$ cat src/rtl/shift_tx_if.sv
// Load handshake and serial-link signals between a word producer and shift_tx.
// The slave modport is the transmitter; the master modport is the producer/link side.
interface shift_tx_if #(
  parameter int W = 8
);
  // Handshake: a word transfers on a rising edge where load_i and ready_o are both 1.
  // ready_o depends only on transmitter state. A producer that sees ready_o=0 must
  // hold par_i/dir_i and keep load_i asserted until the transfer happens.
  logic [W-1:0] par_i;
  logic         load_i;
  logic         dir_i;
  logic         ready_o;
  logic         D_o;
  logic [1:0]   mode_o;
  logic         done_o;
  logic         par_valid_o;
  logic [1:0]   state_o;

  modport slave (
    input  par_i, load_i, dir_i,
    output ready_o, D_o, mode_o, done_o, par_valid_o, state_o
  );

  modport master (
    output par_i, load_i, dir_i,
    input  ready_o, D_o, mode_o, done_o, par_valid_o, state_o
  );
endinterface

$ cat src/rtl/shift_tx.sv
// Parallel-in/serial-out transmitter feeding a mode-controlled shift-register receiver.
// Define SHIFT_TX_PARITY_EN to append one even-parity cycle (PAR) after each frame.
module shift_tx #(
  parameter int W = 8
) (
  input  logic       clk,
  input  logic       rst,
  shift_tx_if.slave  bus
);
  localparam int CW = $clog2(W);

  typedef enum logic [1:0] {
    IDLE = 2'd0,
    SEND = 2'd1
`ifdef SHIFT_TX_PARITY_EN
    , PAR = 2'd2
`endif
  } state_t;

  state_t        state_q;
  logic [W-1:0]  shreg_q;
  logic [CW-1:0] cnt_q;
  logic          dir_q;
  logic          d_q;
  logic [1:0]    mode_q;
  logic          done_q;
`ifdef SHIFT_TX_PARITY_EN
  logic          parity_q;
  logic          parv_q;
`endif

  always_ff @(posedge clk or posedge rst) begin
    if (rst) begin
      state_q  <= IDLE;
      shreg_q  <= '0;
      cnt_q    <= '0;
      dir_q    <= 1'b0;
      d_q      <= 1'b0;
      mode_q   <= 2'd0;
      done_q   <= 1'b0;
`ifdef SHIFT_TX_PARITY_EN
      parity_q <= 1'b0;
      parv_q   <= 1'b0;
`endif
    end else begin
      done_q <= 1'b0;
      case (state_q)
        IDLE: begin
          d_q    <= 1'b0;
          mode_q <= 2'd0;
          if (bus.load_i) begin
            // The first bit goes straight to D; the register keeps the remainder.
            state_q <= SEND;
            dir_q   <= bus.dir_i;
            cnt_q   <= CW'(W - 1);
            if (bus.dir_i) begin
              d_q     <= bus.par_i[0];
              shreg_q <= bus.par_i >> 1;
              mode_q  <= 2'd3;
            end else begin
              d_q     <= bus.par_i[W-1];
              shreg_q <= bus.par_i << 1;
              mode_q  <= 2'd2;
            end
`ifdef SHIFT_TX_PARITY_EN
            parity_q <= ^bus.par_i;
`endif
          end
        end
        SEND: begin
          if (cnt_q == '0) begin
            mode_q <= 2'd0;
`ifdef SHIFT_TX_PARITY_EN
            state_q <= PAR;
            d_q     <= parity_q;
            parv_q  <= 1'b1;
`else
            state_q <= IDLE;
            d_q     <= 1'b0;
            done_q  <= 1'b1;
`endif
          end else begin
            cnt_q <= cnt_q - CW'(1);
            if (dir_q) begin
              d_q     <= shreg_q[0];
              shreg_q <= shreg_q >> 1;
            end else begin
              d_q     <= shreg_q[W-1];
              shreg_q <= shreg_q << 1;
            end
          end
        end
`ifdef SHIFT_TX_PARITY_EN
        PAR: begin
          state_q <= IDLE;
          d_q     <= 1'b0;
          parv_q  <= 1'b0;
          done_q  <= 1'b1;
        end
`endif
        default: begin
          state_q <= IDLE;
          d_q     <= 1'b0;
          mode_q  <= 2'd0;
        end
      endcase
    end
  end

  assign bus.ready_o = (state_q == IDLE);
  assign bus.D_o     = d_q;
  assign bus.mode_o  = mode_q;
  assign bus.done_o  = done_q;
  assign bus.state_o = state_q;
`ifdef SHIFT_TX_PARITY_EN
  assign bus.par_valid_o = parv_q;
`else
  assign bus.par_valid_o = 1'b0;
`endif
endmodule
$ cat src/flat_wrapper.sv
// flat-port wrapper written by rule: the top's interface ports become plain ports
module shift_tx_flat 
#(
  parameter int W = 8
)
  (clk, rst, bus_par_i, bus_load_i, bus_dir_i, bus_ready_o, bus_D_o, bus_mode_o, bus_done_o, bus_par_valid_o, bus_state_o);
  shift_tx_if #(.W(W)) bus_i ();
  input  logic clk;
  input  logic rst;
  input wire logic [$bits(bus_i.par_i)-1:0] bus_par_i;
  input wire logic [$bits(bus_i.load_i)-1:0] bus_load_i;
  input wire logic [$bits(bus_i.dir_i)-1:0] bus_dir_i;
  output wire logic [$bits(bus_i.ready_o)-1:0] bus_ready_o;
  output wire logic [$bits(bus_i.D_o)-1:0] bus_D_o;
  output wire logic [$bits(bus_i.mode_o)-1:0] bus_mode_o;
  output wire logic [$bits(bus_i.done_o)-1:0] bus_done_o;
  output wire logic [$bits(bus_i.par_valid_o)-1:0] bus_par_valid_o;
  output wire logic [$bits(bus_i.state_o)-1:0] bus_state_o;
  assign bus_i.par_i = bus_par_i;
  assign bus_i.load_i = bus_load_i;
  assign bus_i.dir_i = bus_dir_i;
  assign bus_ready_o = bus_i.ready_o;
  assign bus_D_o = bus_i.D_o;
  assign bus_mode_o = bus_i.mode_o;
  assign bus_done_o = bus_i.done_o;
  assign bus_par_valid_o = bus_i.par_valid_o;
  assign bus_state_o = bus_i.state_o;
  shift_tx #(.W(W)) u_core (.clk(clk), .rst(rst), .bus(bus_i));
endmodule
$ cat config.mk
export PLATFORM = ihp-sg13g2
export DESIGN_NAME = shift_tx_flat
export DESIGN_NICKNAME = d
export VERILOG_FILES = /design/src/rtl/shift_tx_if.sv /design/src/rtl/shift_tx.sv /design/src/flat_wrapper.sv
export SDC_FILE = /design/constraint.sdc
export NUM_CORES = 1
export LEC_CHECK = 0
export BUFFER_PORTS_ARGS = -buffer_cell sg13g2_buf_4
export CAP_MARGIN = 20
export CORE_AREA = 24 24 88 91
export DETAILED_ROUTE_END_ITERATION = 10
export DIE_AREA = 0 0 112 115
export PLACE_DENSITY = 0.65
export REMOVE_ABC_BUFFERS = 1
export SYNTH_ARGS = -nofsm -noshare
export SYNTH_HDL_FRONTEND = slang
export SYNTH_SLANG_ARGS = --single-unit
$ cat constraint.sdc
create_clock -name clk -period 1.02 [get_ports clk]
set_input_delay 0.204 -clock clk [delete_from_list [all_inputs] [get_ports clk]]
set_output_delay 0.204 -clock clk [all_outputs]
set_load 0.03 [all_outputs]
==> results of run 1 <==
==> metrics by stage <==
step | area [µm²] | hold WS, ns | std cells | util
final | 2054 | 0.2298 | 109 | 0.5007
after floorplan | 1640 | 0.3001 | 74 | -
after detailed placement | 1992 | 0.3064 | 101 | 0.4856
after CTS | 2054 | 0.2261 | 109 | 0.5007
after global routing | 2054 | 0.2134 | 109 | 0.5007
after global placement | 1992 | 0.3045 | 101 | 0.4856
==> registers in the layout, summed over array words and instances, names as in the netlist <==
name and flops:
u_core.bus.state_o 1, u_core.shreg_q 8, u_core.dir_q 1, u_core.bus.D_o 1
u_core.cnt_q 3, u_core.bus.mode_o 2, u_core.bus.done_o 1
==> cell type report <==
type | instances | area share
inverter | 2 | 0.006184
timing repair buffer | 27 | 0.1714
clock buffer | 5 | 0.02208
tie | 2 | 0.007067
clock inverter | 3 | 0.007951
sequential | 17 | 0.4055
multi-input combinational | 53 | 0.3799
==> how the worst max path moves through the flow <==
stage,end,cells after the start
finish,bus_state_o[0],2
global placement,u_core.shreg_q[5],5
detailed placement,u_core.shreg_q[5],5
CTS,bus_state_o[0],2
global route,bus_state_o[0],2
floorplan,u_core.shreg_q[0],3
==> worst register-to-register path: cells and delay by family (launching register included) <==
kind,cells,stage delay (ns)
simple gates,1,0.15
mux,1,0.13
buf+inv,1,0.12
compound gates,1,0.15
flops,1,0.22
==> kinds of logic (layout without fill, tap and decap cells) <==
group | after synthesis | in the layout | synth area share
multiplexers | 30 | 30 | 0.3135
flip-flops | 17 | 17 | 0.4781
other | 1 | 2 | 0.004167
buffers and inverters | 8 | 37 | 0.06979
AND/OR/NAND/NOR | 15 | 15 | 0.08333
AO/OA/AOI/OAI | 8 | 8 | 0.05104
==> layout by cell type, fill, tap and decap left out <==
| cell | count |
|---|---|
| mux2_2 | 1 |
| a21o_1 | 3 |
| buf_2 | 5 |
| buf_1 | 8 |
| nor3_2 | 1 |
| nand3_1 | 2 |
| nand2b_1 | 1 |
| buf_8 | 2 |
| o21ai_1 | 3 |
| tielo | 2 |
| dfrbpq_1 | 17 |
| and2_1 | 3 |
| nor2b_2 | 1 |
| buf_4 | 17 |
| inv_1 | 4 |
| nand3b_1 | 2 |
| nor2_1 | 4 |
| mux2_1 | 29 |
| a21oi_1 | 1 |
| a21oi_2 | 1 |
| inv_2 | 1 |
| nand2_1 | 1 |
==> per-layer routing <==
layer   track usage  share of wire  vias up
Metal1            -              -      344
Metal3      0.05277           0.43        0
Metal2      0.08895           0.57      278
Metal5            0              0        -
Metal4            0              0        0
==> power groups by stage <==
stage	Combinational, µW	Clock, µW	Sequential, µW
2_1_floorplan	722	0	1570
6_report	1170	256	1510
3_3_place_gp	1160	0	1520
4_1_cts	1180	265	1510
5_1_grt	1270	297	1550
3_5_place_dp	1180	0	1530
==> key figures, run 1 <==
Outcome
  – Status: finished clean

Timing
  – Final number of hold-violating endpoints: 0
  – Worst setup slack after layout: 0.1151 ns
  – Slew Viols, Final: 0
  – RSZ-0062 raised after global routing: false
  – Max-fanout violation count: 0
  – Slew of the pin with the lowest slew margin: 0.2258 ns
  – Fmax: 1.105 GHz
  – Max_slew headroom: 0.9099
  – Setup Skew: between 0.006 and 0.007 ns
  – Setup Viol. Count Final: 0
  – Period utilization: 0.8872
  – Post-Route Setup TNS: 0 ns
  – Tmin final: a little over 0.9 ns

Route
  – DR pass1 iterations: 3
  – Vias: 622
  – DR DRC count: 0
  – Wire per inst: 26.33 µm
  – Via/cell ratio: 5.706
  – Starting DRT DRC Count: 34
  – Post-Route WL: 2870 µm
  – Metal2 wire length: 1630 µm
  – Remaining antenna violation count after routing: 0
  – Metal3 WL: approximately 1200 µm
  – Metal4 routed WL: 0 µm

Worst setup path
  – Crit path DAT: approximately 0.7 ns
  – Worst r2r path cells: 4
  – R2r endpoint: u_core.shreg_q[3]
  – Setup crit end kind: primary output
  – R2r startpoint: u_core.cnt_q[0]
  – CP startpoint: u_core.bus.state_o[0]
  – Crit path kind: flip-flop to primary output
  – Buffer and inverter count on the worst path: 2
  – CP delay by family, top: flip-flops
  – Worst Path Required: ~0.8 ns
  – CP max-delay cell: dfrbpq_1
  – Top fanout value on the critical path: 7
  – Worst reg2reg setup slack: 0.13 ns
  – Worst path max stage delay: 0.26 ns
  – Cell Chain, Critical Path: buf_1 -> buf_4
  – Startpoint Class: flip-flop

Power
  – NetSw: 753.9 µW
  – Sw Share: 0.2566
  – Leak: ~0.14 µW
  – Pwr/cell area: 1430 mW/mm²
  – VDD IR max: just under 0.01 V
  – Total power: 2938 µW
  – P_int: between 2000 and 2500 µW
  – Clk pwr share: 0.087
  – Sequential power share: 0.514
  – Comb pwr share: 0.399

Logic synthesis
  – Main synth FF type: dfrbpq_1
  – Seq cells post-synth: 17
  – Yosys warning total: 1
  – Count leader, synth: mux2_1
  – Cell count after synthesis: 79
  – Netlist Area Pre-Place: 0.001742 mm²
  – Top post-synthesis cells by area: dfrbpq_1 (48%), mux2_1 (30%), buf_8 (5.4%)
  – Top cell type's share of synthesized area: 0.4781
  – Mean Syn Cell Area: 22.05 µm²
  – Most frequent cells after synthesis: mux2_1 (29), dfrbpq_1 (17), buf_8 (4), nor2_1 (4)
  – Seq/Total Area, Yosys: 0.4781
  – Yosys cell types: 20
  – Post-synth top area cell: dfrbpq_1

Global route
  – First-pass GRT wire length: 4586 µm
  – Final global-route overflow total: 0
  – GR Util All Layers: 0.03419
  – Pin count of the biggest net entering global routing: 9
  – Initial antenna violation count: 0
  – Vias in the first global route: 693

Clocking
  – CTS clk-pin slew, worst paths: roughly 0.06 ns
  – Setup bufs post-CTS: 0
  – CTS sink cnt: 17
  – Post_cts resized: 0
  – CTS tree: done
  – Num CTS Buffers: 5
  – CTS H-tree depth: 2
  – CTS max path bufs: 2
  – Clk Latency, worst-skew pair: about 0.19 ns
  – Clock root cell: buf_2
  – # hold bufs at CTS: 0

Place
  – Final HPWL DP: 2267 µm
  – Routability cong.: 0.4812
  – IO buf count: 17
  – Setup slack at placement: 0.1055 ns

Job
  – MaxCap Viol Count: 0

Die
  – Tapcells inserted: 0
  – Die Y: 115 µm
  – IO Count: 20
  – Core Area: 0.004102 mm²
  – Die footprint: 0.01288 mm²
  – Die W: 112 µm
  – Site Rows: 17
  – Initial Util: 0.4246

Finish
  – Multi-input logic area: approximately 780 µm²
  – Antenna cell count: 0
  – P&R area growth vs syn: 17.92%
  – Fillers: approximately 240
  – Fin nets: 120
  – Share of cells above drive strength 1: 0.2661
  – Register Area: 832.8 µm²

Worst hold path
  – Hold Crit Class: primary input to asynchronous set/reset pin
Power figures use the tool's default switching activity.
==> inputs of run 2 (changes only) <==
--- a/config.mk
+++ b/config.mk
@@ -5,12 +5,11 @@
 export SDC_FILE = /design/constraint.sdc
 export NUM_CORES = 1
 export LEC_CHECK = 0
-export BUFFER_PORTS_ARGS = -buffer_cell sg13g2_buf_4
 export CAP_MARGIN = 20
 export CORE_AREA = 24 24 88 91
 export DETAILED_ROUTE_END_ITERATION = 10
 export DIE_AREA = 0 0 112 115
-export PLACE_DENSITY = 0.65
+export DONT_BUFFER_PORTS = 1
 export REMOVE_ABC_BUFFERS = 1
 export SYNTH_ARGS = -nofsm -noshare
 export SYNTH_HDL_FRONTEND = slang
==> run 2 against run 1 <==
Compared with the run above:
- design area shrank 14%
- clock power barely moved
- critical path type is now flip-flop to flip-flop
- global-route usage decreased by 0.34 points
- sequential cell count unchanged
- clock-buffer cell count stayed put
- highest routed layer unchanged
- via count fell by 9.6%
- clock skew up 0.0024 ns
- first-iteration DRC count is 8.8% lower
==> key figures, run 2 (synthesized netlist as in run 1, its figures left out) <==
Die
  – Die footprint: 0.01288 mm² (unchanged)
  – Site Rows: 17 (unchanged)
  – Core Area: 0.004102 mm² (unchanged)
  – Initial Util: 0.4246 (unchanged)
  – IO Count: 20 (unchanged)
  – Tapcells inserted: 0 (unchanged)
  – Die Y: 115 µm (unchanged)
  – Die W: 112 µm (unchanged)

Finish
  – P&R area growth vs syn: 1.354%
  – Fin nets: 101 (-16%)
  – Register Area: 832.8 µm² (unchanged)
  – Largest register FFs: 8 (unchanged)
  – Commonest non-fill, non-tap cell in the layout: mux2_1
  – Antenna cell count: 0 (unchanged)
  – Share of cells above drive strength 1: 0.1444 (-0.1216)
  – Finished Cell Area: 0.001765 mm² (-14%)
  – Multi-input logic area: 780.2 µm² (unchanged)
  – Biggest register: u_core.shreg_q
  – Most frequent cells in the layout: mux2_1 (29), dfrbpq_1 (17), buf_2 (8), buf_1 (5)
  – Fillers: 264 (+10%)

Worst setup path
  – CP max-delay cell: dfrbpq_1
  – Crit path DAT: 0.96 ns (+0.26 ns)
  – Cell Chain, Critical Path: nor2_1 -> a21oi_2 -> buf_2 -> mux2_1
  – Worst r2r path cells: 4 (unchanged)
  – Worst Path Required: 1.09 ns (+0.27 ns)
  – R2r startpoint: u_core.bus.state_o[0]
  – CP startpoint: u_core.bus.state_o[0]
  – Startpoint Class: flip-flop
  – Worst reg2reg setup slack: 0.13 ns (about the same)
  – Crit path kind: flip-flop to flip-flop
  – Top fanout value on the critical path: 8 (+1)
  – Worst path max stage delay: 0.27 ns (about the same)
  – Setup crit end kind: flip-flop
  – Worst Setup EP: u_core.shreg_q[6]
  – R2r endpoint: u_core.shreg_q[6]

Timing
  – Max_slew headroom: 0.9189 (+0.009008)
  – Max-fanout violation count: 0 (unchanged)
  – Slew of the pin with the lowest slew margin: 0.2032 ns (-0.02259 ns)
  – Post-Route Setup TNS: 0 ns (unchanged)
  – Tmin final: 0.8910 ns (-0.01399 ns)
  – Slew Viols, Final: 0 (unchanged)
  – Fmax: 1.122 GHz (+1.6%)
  – Period utilization: 0.8735 (-0.01372)
  – Setup Skew: 0.009103 ns (+0.002365 ns)
  – RSZ-0062 raised after global routing: false
  – Setup Viol. Count Final: 0 (unchanged)
  – Final number of hold-violating endpoints: 0 (unchanged)

Route
  – Post-Route WL: 2737 µm (-4.6%)
  – Remaining antenna violation count after routing: 0 (unchanged)
  – Starting DRT DRC Count: 31 (-8.8%)
  – Via/cell ratio: 6.244 (+9.4%)
  – DR DRC count: 0 (unchanged)
  – Wire per inst: 30.41 µm (+15%)
  – Vias: 562 (-9.6%)
  – DR pass1 iterations: 3 (unchanged)

Clocking
  – Setup bufs post-CTS: 0 (unchanged)
  – CTS H-tree depth: 2 (unchanged)
  – CTS tree: done
  – CTS sink cnt: 17 (unchanged)
  – CTS clk-pin slew, worst paths: 0.06 ns (about the same)
  – # hold bufs at CTS: 0 (unchanged)
  – Clk Latency, worst-skew pair: 0.19 ns (about the same)
  – CTS max path bufs: 2 (unchanged)
  – Clock root cell: buf_2
  – Num CTS Buffers: 5 (unchanged)
  – Post_cts resized: 0 (unchanged)

Power
  – NetSw: 722.4 µW (-4.2%)
  – Sw Share: 0.2635 (+0.006865)
  – Pwr/cell area: 1553 mW/mm² (+8.6%)
  – Clk pwr share: 0.094 (+0.007)
  – VDD IR max: 0.006006 V (-38%)
  – P_int: 2019 µW (-7.5%)
  – Leak: 0.1520 µW (+7.3%)
  – Comb pwr share: 0.328 (-0.071)
  – Sequential power share: 0.577 (+0.063)

Place
  – IO buf count: 0 (-17)
  – Final HPWL DP: 2133 µm (-5.9%)
  – DP Area: 0.001704 mm² (-14%)
  – Routability cong.: 0.4823 (+0.23%)

Outcome
  – Status: finished clean

Global route
  – First-pass GRT wire length: 4147 µm (-9.6%)
  – Final global-route overflow total: 0 (unchanged)
  – Vias in the first global route: 637 (-8.1%)
  – Initial antenna violation count: 0 (unchanged)
  – Pin count of the biggest net entering global routing: 12 (+3)
  – GR Util All Layers: 0.03084 (-0.003354)

Worst hold path
  – Hold Crit Class: primary input to flip-flop
  – Hold depth: 1

Job
  – MaxCap Viol Count: 0 (unchanged)
## run 2: layer usage
metal	wire length (µm)	track usage
Metal3	1099	0.04233
Metal5	0	0
Metal4	0	0
Metal2	1638	0.08741
## run 2: stage by stage
step	std cells	util	setup slack (ns)	power (µW)	hold slack [ns]
after floorplan	74	-	0.04444	2294	0.3001
after global placement	82	0.4153	0.1660	2486	0.3141
after detailed placement	82	0.4153	0.1429	2501	0.3241
after CTS	90	0.4303	0.1277	2769	0.1460
after global routing	90	0.4303	0.06299	2891	0.1347
final	90	0.4303	0.1290	2742	0.1513
## run 2: worst min path at each step
stage                      start                    end
6_report               bus_dir_i           u_core.dir_q
4_1_cts               bus_load_i  u_core.bus.state_o[0]
3_5_place_dp   u_core.shreg_q[3]      u_core.shreg_q[3]
2_1_floorplan    u_core.cnt_q[2]        u_core.cnt_q[2]
3_3_place_gp     u_core.cnt_q[2]        u_core.cnt_q[2]
5_1_grt               bus_load_i  u_core.bus.state_o[0]
## run 2: cell type report
type                            count  area share
Tie cell                            2    0.008222
Clock buffer                        5     0.02569
Multi-Input combinational cell     53      0.4419
Inverter                            2    0.007194
Clock inverter                      3    0.009250
Sequential cell                    17      0.4717
Timing Repair Buffer                8     0.03597
## run 2: power by group through the flow
stage / Sequential [µW] / Combinational, µW / Clock [µW]
2_1_floorplan: 1570 / 722 / 0
3_3_place_gp: 1600 / 885 / 0
3_5_place_dp: 1600 / 897 / 0
4_1_cts: 1590 / 909 / 268
5_1_grt: 1620 / 975 / 294
6_report: 1580 / 900 / 258
## run 2: worst max-delay path, delay by kind of cell (launching register included)
kind | cells | cell delay (ns)
compound gates | 1 | 0.08
buf+inv | 1 | 0.16
flops | 1 | 0.27
mux | 1 | 0.18
simple gates | 1 | 0.08
==> inputs of run 3 (changes only) <==
--- a/config.mk
+++ b/config.mk
@@ -6,10 +6,14 @@
 export NUM_CORES = 1
 export LEC_CHECK = 0
 export CAP_MARGIN = 20
-export CORE_AREA = 24 24 88 91
+export CELL_PAD_IN_SITES_DETAIL_PLACEMENT = 1
+export CELL_PAD_IN_SITES_GLOBAL_PLACEMENT = 2
+export CORE_AREA = 24 24 89 92
+export CTS_CLUSTER_DIAMETER = 100
 export DETAILED_ROUTE_END_ITERATION = 10
-export DIE_AREA = 0 0 112 115
+export DIE_AREA = 0 0 113 116
 export DONT_BUFFER_PORTS = 1
+export PLACE_DENSITY_LB_ADDON = 0.1
 export REMOVE_ABC_BUFFERS = 1
 export SYNTH_ARGS = -nofsm -noshare
 export SYNTH_HDL_FRONTEND = slang
==> run 3 against run 2 <==
Compared with the run above:
- combinational power is 7.6% higher
- cell count is 1.1% lower
- fmax is 3.3% lower
- routed wire length is 8.5% higher
- die area is 1.8% higher
- sequential cell count stayed put
- largest cell class unchanged
- highest routed layer unchanged
==> key figures, run 3 (synthesized netlist as in run 1, its figures left out) <==
Finish
  – Biggest register: u_core.shreg_q
  – Fillers: 273 (+3.4%)
  – Post-Layout Cell Count: 89 (-1.1%)
  – Largest register FFs: 8 (unchanged)
  – Share of cells above drive strength 1: 0.1910 (+0.04657)
  – Multi-input logic area: 780.2 µm² (unchanged)
  – Fin nets: 100 (-0.99%)
  – Most frequent cells in the layout: mux2_1 (29), dfrbpq_1 (16), buf_2 (8), nor2_1 (4), inv_1 (4)
  – Commonest non-fill, non-tap cell in the layout: mux2_1
  – P&R area growth vs syn: 2.812%
  – Antenna cell count: 0 (unchanged)
  – Finished Cell Area: 0.001791 mm² (+1.4%)
  – Register Area: 834.6 µm² (+0.22%)

Clocking
  – Post_cts resized: 2 (+2)
  – CTS H-tree depth: 2 (unchanged)
  – CTS clk-pin slew, worst paths: 0.06 ns (about the same)
  – Setup bufs post-CTS: 0 (unchanged)
  – Clk Latency, worst-skew pair: 0.18 ns (about the same)
  – CTS tree: done
  – CTS sink cnt: 17 (unchanged)
  – CTS max path bufs: 2 (unchanged)
  – Clock root cell: buf_2
  – Num CTS Buffers: 5 (unchanged)
  – # hold bufs at CTS: 0 (unchanged)

Die
  – Site Rows: 17 (unchanged)
  – Die footprint: 0.01311 mm² (+1.8%)
  – Die W: 113 µm (+0.89%)
  – IO Count: 20 (unchanged)
  – Tapcells inserted: 0 (unchanged)
  – Initial Util: 0.4183 (-0.006290)
  – Core Area: 0.004164 mm² (+1.5%)
  – Die Y: 116 µm (+0.87%)

Route
  – Starting DRT DRC Count: 35 (+13%)
  – Vias: 567 (+0.89%)
  – Remaining antenna violation count after routing: 0 (unchanged)
  – DR DRC count: 0 (unchanged)
  – Post-Route WL: 2969 µm (+8.5%)
  – Wire per inst: 33.36 µm (+9.7%)
  – Via/cell ratio: 6.371 (+2.0%)
  – DR pass1 iterations: 2 (-1)

Place
  – DP Cell Count: 81 (-1.2%)
  – Final HPWL DP: 2341 µm (+9.8%)
  – Setup slack at placement: 0.1246 ns (-0.01831 ns)
  – DP Area: 0.001715 mm² (+0.64%)
  – Routability cong.: 0.5086 (+5.5%)
  – IO buf count: 0 (unchanged)

Worst hold path
  – Hold depth: 1 (unchanged)
  – Hold Crit Class: primary input to flip-flop

Global route
  – Initial antenna violation count: 0 (unchanged)
  – First-pass GRT wire length: 4478 µm (+8.0%)
  – GR Util All Layers: 0.03283 (+0.001988)
  – Pin count of the biggest net entering global routing: 12 (unchanged)
  – Vias in the first global route: 642 (+0.78%)
  – Final global-route overflow total: 0 (unchanged)

Worst setup path
  – Startpoint Class: flip-flop
  – Worst path max stage delay: 0.23 ns (-0.04 ns)
  – Cell Chain, Critical Path: inv_2 -> buf_4 -> buf_4
  – Crit path DAT: 0.72 ns (-0.24 ns)
  – CP dominant cell by count: buf_4
  – Worst Path Required: 0.82 ns (-0.27 ns)
  – Crit path kind: flip-flop to primary output
  – Top fanout value on the critical path: 8 (unchanged)
  – Setup crit end kind: primary output
  – Worst r2r path cells: 4 (unchanged)
  – CP max-delay cell: dfrbpq_2

Timing
  – Worst setup slack after layout: 0.09892 ns (-0.03013 ns)
  – Setup Skew: 0.004072 ns (-0.005031 ns)
  – Tmin final: 0.9211 ns (+0.03013 ns)
  – Slew Viols, Final: 0 (unchanged)
  – Max-fanout violation count: 0 (unchanged)
  – Post-Route Setup TNS: 0 ns (unchanged)
  – Setup Viol. Count Final: 0 (unchanged)
  – Max_slew headroom: 0.9191 (about the same)
  – Final number of hold-violating endpoints: 0 (unchanged)
  – Period utilization: 0.9030 (+0.02954)
  – Slew of the pin with the lowest slew margin: 0.2029 ns (-0.0003393 ns)
  – RSZ-0062 raised after global routing: false
  – Fmax: 1.086 GHz (-3.3%)

Job
  – MaxCap Viol Count: 0 (unchanged)

Power
  – Pwr/cell area: 1563 mW/mm² (+0.62%)
  – Leak: 0.1522 µW (+0.15%)
  – VDD IR max: 0.01033 V (+72%)
  – Total power: 2798 µW (+2.1%)

Outcome
  – Status: finished clean
-- run 3: cell types whose count changed in the layout (fill, tap and decap cells not counted), sizes merged --
| cell | previous run | this run |
|---|---|---|
| buf | 13 | 12 |
-- run 3: through the flow --
step / hold slack, ns / utilization
after floorplan: 0.3001 / -
after global placement: 0.3149 / 0.4118
after detailed placement: 0.3247 / 0.4118
after CTS: 0.1486 / 0.4275
after global routing: 0.1334 / 0.4301
final: 0.1483 / 0.4301
-- run 3: final timing paths --
path                                             from                    end  slack, ns
min in group asynchronous                         rst  u_core.bus.state_o[0]       0.32
worst max-delay path            u_core.bus.state_o[0]            bus_ready_o        0.1
worst min register to register        u_core.cnt_q[2]        u_core.cnt_q[2]       0.34
worst min-delay path                        bus_dir_i           u_core.dir_q       0.15
worst max register to register        u_core.cnt_q[0]      u_core.shreg_q[6]       0.11
max in group asynchronous                         rst         u_core.bus.D_o       0.49
-- run 3: critical path: cells and delay by family, from the launching register on --
family   cells  cell delay [ns]
buf+inv      3             0.30
flops        1             0.23
-- run 3: per-layer routing --
layer	routed length [µm]	track usage	share of wire
Metal5	0	0	0
Metal2	1587	0.07841	0.53
Metal4	0	0	0
Metal3	1382	0.05487	0.47
-- run 3: final cells by class --
cell class,instances,share of cell area
flip-flops and latches,17,0.4661
multi-input cells,53,0.4357
repair buffers,7,0.04863
clock buffers,5,0.02533
clock inverters,3,0.009119
tie cells,2,0.008105
inverters,2,0.007092
-- run 3: power breakdown --
| part | internal, µW | switching [µW] |
|---|---|---|
| registers | 1340 | 231 |
| clock network | 106 | 149 |
| logic | 620 | 349 |
| total | 2070 | 728 |
